<file path="config.mk">
export PLATFORM = ihp-sg13g2
export DESIGN_NAME = hil_mux_stim_rx
export DESIGN_NICKNAME = d
export VERILOG_FILES = /design/src/rtl/hil_mux_stim_rx.sv
export SDC_FILE = /design/constraint.sdc
export NUM_CORES = 1
export LEC_CHECK = 0
export ABC_CLOCK_PERIOD_IN_PS = 1450
export BUFFER_PORTS_ARGS = -buffer_cell sg13g2_buf_2
export CORE_MARGIN = 24
export CORE_UTILIZATION = 50
export CTS_BUF_LIST = sg13g2_buf_8
export DETAILED_ROUTE_END_ITERATION = 12
export HOLD_SLACK_MARGIN = 0.12
export PLACE_DENSITY = 0.71
export SLEW_MARGIN = 0
export SYNTH_ARGS = -nofsm -noshare
export SYNTH_HDL_FRONTEND = slang
export SYNTH_SLANG_ARGS = --single-unit
</file>
<file path="constraint.sdc">
create_clock -name clk -period 1.45 [get_ports clk]
set_input_delay 0.2175 -clock clk [delete_from_list [all_inputs] [get_ports clk]]
set_output_delay 0.2175 -clock clk [all_outputs]
set_load 0.01 [all_outputs]
</file>
<file path="src/rtl/hil_mux_stim_rx.sv">
// Host-driven stimulus stage for the 4:1 mux under test: receives 8-bit command
// frames over a 3-wire GPIO serial link, drives the mux, samples Y and returns it.
module hil_mux_stim_rx #(
  parameter int SETTLE_CYCLES = 4,
  parameter int SYNC_STAGES   = 2
) (
  input  logic       clk,
  input  logic       rst_n,
  input  logic       rpi_sclk,
  input  logic       rpi_mosi,
  input  logic       rpi_cs_n,
  output logic       rpi_miso,
  output logic [3:0] dut_i,
  output logic [1:0] dut_s,
  input  logic       dut_y,
  output logic       result_valid,
  output logic       frame_err,
  output logic       busy
);

  typedef enum logic [2:0] {
    ST_IDLE,
    ST_RECV,
    ST_SETTLE,
    ST_SAMPLE,
    ST_DISCARD
  } state_t;

  localparam logic [1:0] CMD_APPLY   = 2'b01;
  localparam logic [1:0] CMD_CLR_ERR = 2'b10;
  localparam logic [1:0] CMD_ILLEGAL = 2'b11;
  localparam logic [7:0] SETTLE_INIT = 8'(SETTLE_CYCLES);

  logic [2:0] async_in;
  logic [2:0] sync_out;

  assign async_in = {rpi_cs_n, rpi_mosi, rpi_sclk};

  // cs_n synchronizer resets to "asserted" so a frame already in progress at
  // reset release never produces a falling edge; the bus is ignored until cs_n rises.
  genvar gi;
  generate
    for (gi = 0; gi < 3; gi++) begin : g_sync
      logic [SYNC_STAGES-1:0] chain_reg;
      always_ff @(posedge clk or negedge rst_n) begin
        if (!rst_n) chain_reg <= '0;
        else        chain_reg <= {chain_reg[SYNC_STAGES-2:0], async_in[gi]};
      end
      assign sync_out[gi] = chain_reg[SYNC_STAGES-1];
    end
  endgenerate

  logic sclk_s, mosi_s, cs_s;
  assign sclk_s = sync_out[0];
  assign mosi_s = sync_out[1];
  assign cs_s   = sync_out[2];

  state_t     state_reg;
  logic [7:0] rx_reg;
  logic [7:0] tx_reg;
  logic [7:0] resp_reg;
  logic [7:0] settle_cnt_reg;
  logic [3:0] bit_cnt_reg;
  logic       sticky_reg;
  logic       sclk_prev_reg;
  logic       cs_prev_reg;

  logic sclk_rise, sclk_fall, cs_fall, cs_rise, frame_ok;
  assign sclk_rise = sclk_s & ~sclk_prev_reg & ~cs_s;
  assign sclk_fall = ~sclk_s & sclk_prev_reg & ~cs_s;
  assign cs_fall   = cs_prev_reg & ~cs_s;
  assign cs_rise   = ~cs_prev_reg & cs_s;
  assign frame_ok  = (bit_cnt_reg == 4'd8) && (rx_reg[7:6] != CMD_ILLEGAL);

  always_ff @(posedge clk or negedge rst_n) begin
    if (!rst_n) begin
      state_reg      <= ST_IDLE;
      rx_reg         <= '0;
      tx_reg         <= '0;
      resp_reg       <= '0;
      settle_cnt_reg <= '0;
      bit_cnt_reg    <= '0;
      sticky_reg     <= 1'b0;
      sclk_prev_reg  <= 1'b0;
      cs_prev_reg    <= 1'b0;
      rpi_miso       <= 1'b0;
      dut_i          <= '0;
      dut_s          <= '0;
      result_valid   <= 1'b0;
      frame_err      <= 1'b0;
      busy           <= 1'b0;
    end else begin
      sclk_prev_reg <= sclk_s;
      cs_prev_reg   <= cs_s;
      result_valid  <= 1'b0;
      frame_err     <= 1'b0;

      case (state_reg)
        ST_IDLE: begin
          rpi_miso <= 1'b0;
          if (cs_fall) begin
            state_reg   <= ST_RECV;
            bit_cnt_reg <= '0;
            tx_reg      <= resp_reg;
            rpi_miso    <= resp_reg[7];
          end
        end

        ST_RECV: begin
          if (cs_rise) begin
            rpi_miso  <= 1'b0;
            state_reg <= ST_IDLE;
            if (!frame_ok) begin
              frame_err   <= 1'b1;
              sticky_reg  <= 1'b1;
              resp_reg[6] <= 1'b1;
            end else begin
              case (rx_reg[7:6])
                CMD_APPLY: begin
                  dut_s          <= rx_reg[5:4];
                  dut_i          <= rx_reg[3:0];
                  settle_cnt_reg <= SETTLE_INIT;
                  busy           <= 1'b1;
                  state_reg      <= ST_SETTLE;
                end
                CMD_CLR_ERR: begin
                  sticky_reg  <= 1'b0;
                  resp_reg[6] <= 1'b0;
                end
                default: resp_reg[6] <= sticky_reg;
              endcase
            end
          end else begin
            if (sclk_rise) begin
              rx_reg <= {rx_reg[6:0], mosi_s};
              if (bit_cnt_reg != 4'd15) bit_cnt_reg <= bit_cnt_reg + 4'd1;
            end
            // Zero-fill means the line drops to 0 once all 8 response bits are out.
            if (sclk_fall) begin
              rpi_miso <= tx_reg[6];
              tx_reg   <= {tx_reg[6:0], 1'b0};
            end
          end
        end

        ST_SETTLE: begin
          settle_cnt_reg <= settle_cnt_reg - 8'd1;
          if (settle_cnt_reg <= 8'd1) state_reg <= ST_SAMPLE;
        end

        ST_SAMPLE: begin
          resp_reg     <= {dut_y, sticky_reg, dut_s, dut_i};
          result_valid <= 1'b1;
          busy         <= 1'b0;
          // A frame that started while busy cannot be received cleanly: drop it.
          state_reg    <= cs_s ? ST_IDLE : ST_DISCARD;
        end

        ST_DISCARD: begin
          if (cs_s) begin
            frame_err   <= 1'b1;
            sticky_reg  <= 1'b1;
            resp_reg[6] <= 1'b1;
            state_reg   <= ST_IDLE;
          end
        end

        default: state_reg <= ST_IDLE;
      endcase
    end
  end

endmodule

</file>
==> flow_summary.ini, run 1 <==
[synthesis]
ys_seq_area_frac = 0.608
avgSynthCellArea_um2 = 21.3
synth_top_area_frac = 0.608
yosys-top-cells-area = dfrbpq_1 (61%), mux2_1 (13%), o21ai_1 (3.8%)
synthCells = 216
yosysUniqueCellTypes = 31
synth_most_common_cell = dfrbpq_1
syn_nets = 222
synth_flop_cell = dfrbpq_1
synth_warnings = 1
synth_area_mm2 = 0.00459
synth_common_cells = dfrbpq_1 (57), mux2_1 (33), nor2_1 (20)
ys_ff_latch = 57
yosys.area.top_type = dfrbpq_1

[timing]
finalWorstSetupSlack_ns = 0.302
timing.final.crit_period_ns = 1.15
fin_skew_ns = 0.00320
slew_viol_final = 0
max_freq_ghz = 0.871
worst_slew_pin_slew_ns = 0.223
setup_viol = 0
rsz0062_at_grt = false
drv_fanout = 1
finalCritPeriodShare = 0.792
fin_setup_tns_ns = 0
hold_violations = 0
maxSlewHeadroom = 0.911

[global_routing]
grt_pass1_vias = 1782
antenna_found_initial = 0
grt_use_total = 0.0471
grt_overflow_total = 0
grt_pass1_wl_mm = 10.4
grt_max_degree = 17

[worst_setup_path]
cp-startpoint = state_reg[2]$_DFFE_PN0P_
worstPathArrival_ns = 1.25
path_max_fanout = 7
crit_type = reg -> reg
critPathCaptureType = flip-flop
crit_path_end = tx_reg[4]$_DFFE_PN0P_
r2r_end = tx_reg[4]$_DFFE_PN0P_
timing.rr.start = state_reg[2]$_DFFE_PN0P_
critPathLaunchType = flip-flop
reg2reg_depth = 5
critPathRequiredTime_ns = 1.55
r2r_slack_ns = 0.30

[placement]
place_congestion = 0.445
place_area_mm2 = 0.00478
pre_cts_slack_ns = 0.306
io_buffers = 15
place_inst = 246
hpwl_mm = 4.64

[floorplan]
ios = 16
core_mm2 = 0.00867
die_h_um = 144
die_area_mm2 = 0.0207
die-width_um = 144
num_rows = 24
initial_core_util = 0.530
tap_cells = 0

[detailed_routing]
drtIter0Drc = 80
wire_per_inst_um = 23.2
ant_nets = 0
viasPerCell = 6.01
num_vias = 1642
drt_wl_total_mm = 6.32
route.detailed.drc = 0
firstDrtPassIters = 4

[clock_tree]
cts_buffers = 17
clock_sinks = 57
cts_max_level = 4
cts_tree = built
cts_root_buffer = buf_8
cts_buffer_depth = 2
post-cts-setup-buffers = 0
clock_latency_ns = 0.22
path_clk_slew_ns = 0.03

[layout]
area_growth_pct = 14.6
final_nets = 274
diodes = 0
drive_gt1_frac = 0.183
postLayoutCoreUtil = 0.607
final_cell_area_mm2 = 0.00526
final_cells = 273

[power_and_ir_drop]
powerDensity_mw_per_mm2 = 737
vdd_drop_max_mv = 5.20
power.leakage_nw = 248

[run_status]
status = finished with violations
violations = max-fanout violations

[flow_run]
max-cap-violations = 0

[hold_path]
hp-class = in -> async
[worst min-delay path by stage]
stage,from,slack (ns),to,depth (start not counted)
4_1_cts,rst_n,0.17,g_sync[1].chain_reg[0]$_DFF_PN0_,1
6_report,rst_n,0.18,g_sync[1].chain_reg[0]$_DFF_PN0_,1
3_3_place_gp,g_sync[0].chain_reg[0]$_DFF_PN0_,0.19,g_sync[0].chain_reg[1]$_DFF_PN0_,0
5_1_grt,rst_n,0.16,g_sync[1].chain_reg[0]$_DFF_PN0_,1
3_5_place_dp,g_sync[2].chain_reg[0]$_DFF_PN0_,0.19,g_sync[2].chain_reg[1]$_DFF_PN0_,0
2_1_floorplan,g_sync[0].chain_reg[0]$_DFF_PN0_,0.18,g_sync[0].chain_reg[1]$_DFF_PN0_,0
[through the flow]
| stage | hold slack (ns) | total power, mW |
|---|---|---|
| floorplan | 0.184 | 2.51 |
| global placement | 0.185 | 2.57 |
| detailed placement | 0.185 | 2.58 |
| CTS | 0.173 | 3.91 |
| global route | 0.159 | 4.02 |
| finish | 0.178 | 3.88 |
[critical path: stages, from the launching register on]
cell and delay (ns):
dfrbpq_1 0.25, nand2b_2 0.17, nor2_2 0.08, buf_1 0.20, mux2_1 0.21, mux2_1 0.11
[kinds of logic (layout without fill, tap and decap cells)]
kind of cell,Yosys count,count (layout),synth area share
muxes,33,33,0.130
AOI/OAI and AO/OA,40,40,0.0865
and+or+nand+nor,72,72,0.142
DFF,57,57,0.608
buffers and inverters,14,71,0.0332
[placed cells by master (no fill, tap or decap), drive strengths merged]
cell type	instances
nand2	16
nor2b	7
a221oi	2
and4	1
inv	17
nand2b	5
nand3	7
or2	5
nor3	3
dfrbpq	57
buf	51
nor4	1
and2	2
o21ai	19
dlygate4sd3	3
a21o	3
nand4	2
a22oi	1
nor2	23
a21oi	15
mux2	33
[power breakdown]
part           switching (mW)  total [mW]  internal, mW
clock                   0.457        1.32         0.864
combinational          0.0912       0.207         0.116
sequential             0.0597        2.35          2.29
[layout make-up]
| cell class | count | area (um^2) |
|---|---|---|
| clock inverter | 7 | 38.1 |
| clock buffer | 17 | 401 |
| multi-input combinational | 145 | 1650 |
| fill | 436 | 3400 |
| timing repair buffer | 37 | 325 |
| inverter | 10 | 59.9 |
| sequential | 57 | 2790 |
[what timing repair did]
item / CTS / global route
hold buffers: 3 / 0
hold endpoints to repair: 3 / 0
gates resized for setup: 0 / 0
[metal layers]
layer   GRT usage  vias to the layer above  routed length (um)
Metal4          0                        0                  60
Metal1          -                      903                   -
Metal5          0                        -                   0
Metal3     0.0797                       12                2980
Metal2      0.112                      727                3280
No activity file was read; power rests on OpenSTA's default activity.
==> run 2, diff against run 1 <==
--- a/config.mk
+++ b/config.mk
@@ -5,7 +5,8 @@
 export SDC_FILE = /design/constraint.sdc
 export NUM_CORES = 1
 export LEC_CHECK = 0
-export ABC_CLOCK_PERIOD_IN_PS = 1450
+export ABC_AREA = 1
+export ABC_CLOCK_PERIOD_IN_PS = 1200
 export BUFFER_PORTS_ARGS = -buffer_cell sg13g2_buf_2
 export CORE_MARGIN = 24
 export CORE_UTILIZATION = 50
==> constraint.sdc (replaced) <==
create_clock -name clk -period 1.2 [get_ports clk]
set_input_delay 0.18 -clock clk [delete_from_list [all_inputs] [get_ports clk]]
set_output_delay 0.18 -clock clk [all_outputs]
set_load 0.01 [all_outputs]
==> run 2 against run 1 <==
The flow still finishes with violations (max-fanout violations). First-iteration DRC count is 49% higher. Non-clock buffer count increased by 6. Via count grew 16%.
==> flow_summary.ini, run 2 <==
[run_status]
status = finished with violations
violations = max-fanout violations

[power_and_ir_drop]
p_switching_mw = 1.12
pwr-share-seq = 0.562
swShare = 0.205
power.leakage_nw = 239
powerDensity_mw_per_mm2 = 1010
p_total_mw = 5.47
pwr-share-comb = 0.145
p_int_mw = 4.34
vdd_drop_max_mv = 8.08
power_frac_clock = 0.292

[timing]
timing.final.crit_period_ns = 1.05
rsz0062_at_grt = false
finalCritPeriodShare = 0.877
fin_skew_ns = 0.00814
worst_slew_pin_slew_ns = 0.253
max_freq_ghz = 0.950
setup_viol = 0
maxSlewHeadroom = 0.899
slew_viol_final = 0
drv_fanout = 1
fin_setup_tns_ns = 0
holdWs_ns = 0.191
hold_violations = 0

[floorplan]
die_area_mm2 = 0.0210
die_h_um = 145
die-width_um = 145
tap_cells = 0
initial_core_util = 0.535
ios = 16
num_rows = 24
core_mm2 = 0.00875

[synthesis]
ys_seq_area_frac = 0.596
synthCells = 280
synth_top_area_frac = 0.596
avgSynthCellArea_um2 = 16.7
synth_common_cells = nand2_1 (62), dfrbpq_1 (57), o21ai_1 (36)
syn_nets = 286
synth_most_common_cell = nand2_1
yosys-top-cells-area = dfrbpq_1 (60%), nand2_1 (9.6%), o21ai_1 (7.0%)
yosys.area.top_type = dfrbpq_1
ys_ff_latch = 57
synth_flop_cell = dfrbpq_1
synth_area_mm2 = 0.00469
synth_warnings = 1
yosysUniqueCellTypes = 24

[clock_tree]
cts_buffer_depth = 2
clock_latency_ns = 0.22
clock_sinks = 57
cts_buffers = 17
cts_tree = built
cts_root_buffer = buf_8
cts_max_level = 4
path_clk_slew_ns = 0.03

[global_routing]
grt_pass1_wl_mm = 10.9
grt_pass1_vias = 1878
grt_max_degree = 17
antenna_found_initial = 0
grt_use_total = 0.0459
grt_overflow_total = 0

[layout]
final_nets = 341
drive_gt1_frac = 0.150
postLayoutCoreUtil = 0.619
final_cell_mix = nand2_1 (62), dfrbpq_1 (57), inv_1 (40), o21ai_1 (36), nor2_1 (24)
nFillCells = 461
final_cell_area_mm2 = 0.00542
final_common_cell = nand2_1
area_growth_pct = 15.6
diodes = 0

[worst_setup_path]
path_max_fanout = 7
critPathCaptureType = flip-flop
critPathLaunchType = flip-flop
worstPathArrival_ns = 1.14
crit_type = reg -> reg
critPathRequiredTime_ns = 1.29

[detailed_routing]
drtIter0Drc = 119
route.detailed.drc = 0
firstDrtPassIters = 4
dr_wl_metal4_um = 91
routed.top_layer = Metal4
wire_per_inst_um = 19.3
wl_metal3_mm = 2.87
viasPerCell = 5.62
num_vias = 1911
drt_wl_total_mm = 6.56
wl_metal2_mm = 3.60
ant_nets = 0

[flow_run]
max-cap-violations = 0

[placement]
place_area_mm2 = 0.00490
hpwl_mm = 4.72
io_buffers = 15
place_congestion = 0.468

[hold_path]
hp-class = in -> async
## run 2: path summary, 6_finish.rpt
path	startpoint	endpoint	slack, ns	cells after the start
min reg2reg	g_sync[2].chain_reg[0]$_DFF_PN0_	g_sync[2].chain_reg[1]$_DFF_PN0_	0.19	0
max reg2reg	bit_cnt_reg[0]$_DFFE_PN0P_	dut_i[3]$_DFFE_PN0P_	0.15	7
max in group asynchronous	rst_n	resp_reg[6]$_DFFE_PN0P_	0.61	3
min in group clk	g_sync[2].chain_reg[0]$_DFF_PN0_	g_sync[2].chain_reg[1]$_DFF_PN0_	0.19	0
max	bit_cnt_reg[0]$_DFFE_PN0P_	dut_i[3]$_DFFE_PN0P_	0.15	7
min	rst_n	cs_prev_reg$_DFF_PN0_	0.19	1
## run 2: power groups by stage
stage          sequential [mW]  combinational [mW]  clock (mW)
2_1_floorplan             3.08               0.627           0
3_3_place_gp              3.10               0.767           0
3_5_place_dp              3.10               0.777           0
4_1_cts                   3.08               0.789        1.62
5_1_grt                   3.10               0.908        1.71
6_report                  3.08               0.794        1.60
## run 2: per-layer routing
metal / up-vias / GRT usage
Metal5: - / 0
Metal4: 0 / 0
Metal3: 14 / 0.0733
Metal2: 844 / 0.115
Metal1: 1053 / -
## run 2: kinds of logic (layout without fill, tap and decap cells)
kind of cell | Yosys count | count (layout) | share of synthesized area
buf+inv | 44 | 104 | 0.0697
compound gates | 51 | 51 | 0.0999
xor+xnor | 2 | 2 | 0.00619
mux | 6 | 6 | 0.0232
flops | 57 | 57 | 0.596
simple gates | 120 | 120 | 0.205
## run 2: area by class of cell
type,instances,area (um^2),area share
multi-input combinational,179,1570,0.289
clock buffer,17,401,0.0740
timing repair buffer,43,408,0.0754
inverter,37,209,0.0385
clock inverter,7,38.1,0.00704
sequential,57,2790,0.516
## run 2: stage by stage
step           std cells  setup slack [ns]
6_report             340             0.148
5_1_grt              340            0.0319
4_1_cts              339             0.101
3_3_place_gp         311             0.113
3_5_place_dp         311             0.113
2_1_floorplan        280             0.330
## run 2: worst max-delay path: stages, from the launching register on
cell	delay (ns)
dfrbpq_1	0.20
inv_2	0.04
nand2b_1	0.08
nor3_2	0.14
nand3_1	0.10
buf_2	0.12
buf_1	0.14
o21ai_1	0.11
## run 2: timing repair
| action | 4_1_cts | 5_1_grt |
|---|---|---|
| setup endpoints to repair | 0 | 7 |
| hold endpoints to repair | 4 | 0 |
| resized for setup | 0 | 1 |
| setup buffers | 0 | 1 |
| hold buffers | 4 | 0 |
==> run 3, diff against run 2 <==
--- a/config.mk
+++ b/config.mk
@@ -8,6 +8,7 @@
 export ABC_AREA = 1
 export ABC_CLOCK_PERIOD_IN_PS = 1200
 export BUFFER_PORTS_ARGS = -buffer_cell sg13g2_buf_2
+export CORE_ASPECT_RATIO = 2
 export CORE_MARGIN = 24
 export CORE_UTILIZATION = 50
 export CTS_BUF_LIST = sg13g2_buf_8
==> run 3 against run 2 <==
The flow still finishes with violations (max-fanout violations). Sequential share of layout area up 0.12 points. Critical path depth is 1 higher. Non-clock buffer count unchanged. Critical path type unchanged.
==> flow_summary.ini, run 3 (synthesis results as in run 2) <==
[run_status]
status = finished with violations
violations = max-fanout violations

[timing]
fin_setup_tns_ns = 0
maxSlewHeadroom = 0.906
finalCritPeriodShare = 0.903
drv_fanout = 1
slew_viol_final = 0
fin_skew_ns = 0.00333
rsz0062_at_grt = false
finalWorstSetupSlack_ns = 0.116
max_freq_ghz = 0.923
hold_violations = 0
holdWs_ns = 0.133
timing.final.crit_period_ns = 1.08
setup_viol = 0
worst_slew_pin_slew_ns = 0.237

[clock_tree]
cts_tree = built
cts_buffer_depth = 2
clock_sinks = 57
clock_latency_ns = 0.22
cts_max_level = 4
path_clk_slew_ns = 0.03
cts_buffers = 17
cts_root_buffer = buf_8

[power_and_ir_drop]
powerDensity_mw_per_mm2 = 1010
p_total_mw = 5.47
power.leakage_nw = 256
vdd_drop_max_mv = 19.8

[global_routing]
antenna_found_initial = 0
grt_pass1_wl_mm = 11.5
grt_pass1_vias = 1910
grt_overflow_total = 0
grt_max_degree = 17
grt_use_total = 0.0493

[worst_setup_path]
reg2reg_depth = 8
critPathRequiredTime_ns = 1.29
critPathLaunchType = flip-flop
worstPathArrival_ns = 1.18
r2r_end = tx_reg[2]$_DFFE_PN0P_
r2r_slack_ns = 0.12
timing.rr.start = state_reg[0]$_DFFE_PN0P_
critPathCaptureType = flip-flop
crit_type = reg -> reg
path_max_fanout = 8

[layout]
seqCellArea_mm2 = 0.00279
multi_input_area_mm2 = 0.00157
final_nets = 341
area_growth_pct = 15.3
nFillCells = 482
final_cell_mix = nand2_1 (62), dfrbpq_1 (57), inv_1 (40), o21ai_1 (36), nor2_1 (24)
drive_gt1_frac = 0.153
diodes = 0
final_common_cell = nand2_1

[placement]
io_buffers = 15
pre_cts_slack_ns = 0.0363
place_congestion = 0.477
hpwl_mm = 5.23

[hold_path]
hp-class = in -> reg
min_path_cells = 3
whs_endpoint = resp_reg[7]$_DFFE_PN0P_
hp-start = dut_y

[detailed_routing]
drtIter0Drc = 110
route.detailed.drc = 0
wire_per_inst_um = 20.3
firstDrtPassIters = 4
num_vias = 1884
dr_wl_metal4_um = 178
viasPerCell = 5.54
wl_metal2_mm = 4.34
ant_nets = 0
drt_wl_total_mm = 6.92
wl_metal3_mm = 2.40

[floorplan]
num_rows = 35
die-width_um = 116
tap_cells = 0
ios = 16
die_h_um = 185
core_mm2 = 0.00902
die_area_mm2 = 0.0215
initial_core_util = 0.520

[flow_run]
max-cap-violations = 0
run 3: changes by cell type in the layout (fill, tap and decap cells not counted), sizes merged:
| cell | previous run | this run |
|---|---|---|
| dlygate4sd3 | 4 | 3 |
| buf | 56 | 57 |
run 3: final cells by class:
type                            count  share of cell area
Clock buffer                       17              0.0742
Clock inverter                      7             0.00705
Inverter                           37              0.0386
Multi-Input combinational cell    179               0.290
Sequential cell                    57               0.517
Timing Repair Buffer               43              0.0732
run 3: power by group:
part	internal [mW]	total, mW	switching [mW]
registers	2.98	3.08	0.0935
logic	0.303	0.800	0.497
clock network	1.04	1.60	0.551
total	4.33	5.47	1.14
run 3: per-stage QoR:
stage | std cells | instance area [um^2] | utilization
3_5_place_dp | 313 | 4910 | 0.544
2_1_floorplan | 280 | 4690 | -
3_3_place_gp | 313 | 4910 | 0.544
6_report | 340 | 5400 | 0.599
5_1_grt | 340 | 5400 | 0.599
4_1_cts | 340 | 5400 | 0.599
run 3: layer usage:
metal / GRT usage / share of wire / up-vias
Metal5: 0 / 0 / -
Metal1: - / - / 1059
Metal4: 0.00287 / 0.026 / 0
Metal2: 0.144 / 0.63 / 795
Metal3: 0.0621 / 0.35 / 30
run 3: how the worst max path moves through the flow:
stage / startpoint / slack, ns / cells past startpoint / to
3_3_place_gp: state_reg[0]$_DFFE_PN0P_ / 0.1 / 8 / tx_reg[4]$_DFFE_PN0P_
5_1_grt: state_reg[0]$_DFFE_PN0P_ / 0.03 / 8 / tx_reg[3]$_DFFE_PN0P_
4_1_cts: state_reg[0]$_DFFE_PN0P_ / 0.03 / 8 / tx_reg[2]$_DFFE_PN0P_
3_5_place_dp: state_reg[0]$_DFFE_PN0P_ / 0.04 / 8 / tx_reg[2]$_DFFE_PN0P_
2_1_floorplan: state_reg[1]$_DFFE_PN0P_ / 0.33 / 7 / tx_reg[3]$_DFFE_PN0P_
6_report: state_reg[0]$_DFFE_PN0P_ / 0.12 / 8 / tx_reg[2]$_DFFE_PN0P_
run 3: critical path, stage by stage, from the launching register on:
cell	delay, ns
dfrbpq_1	0.21
nand2_2	0.08
nor2_2	0.13
buf_2	0.16
buf_2	0.13
nor2_1	0.04
a21oi_1	0.08
nand2_1	0.08
o21ai_1	0.04
run 3: timing repair:
action | 4_1_cts | 5_1_grt
setup endpoints to repair | 0 | 4
resized for setup | 0 | 3
hold endpoints to repair | 3 | 0
setup buffers | 0 | 0
hold buffers | 3 | 0
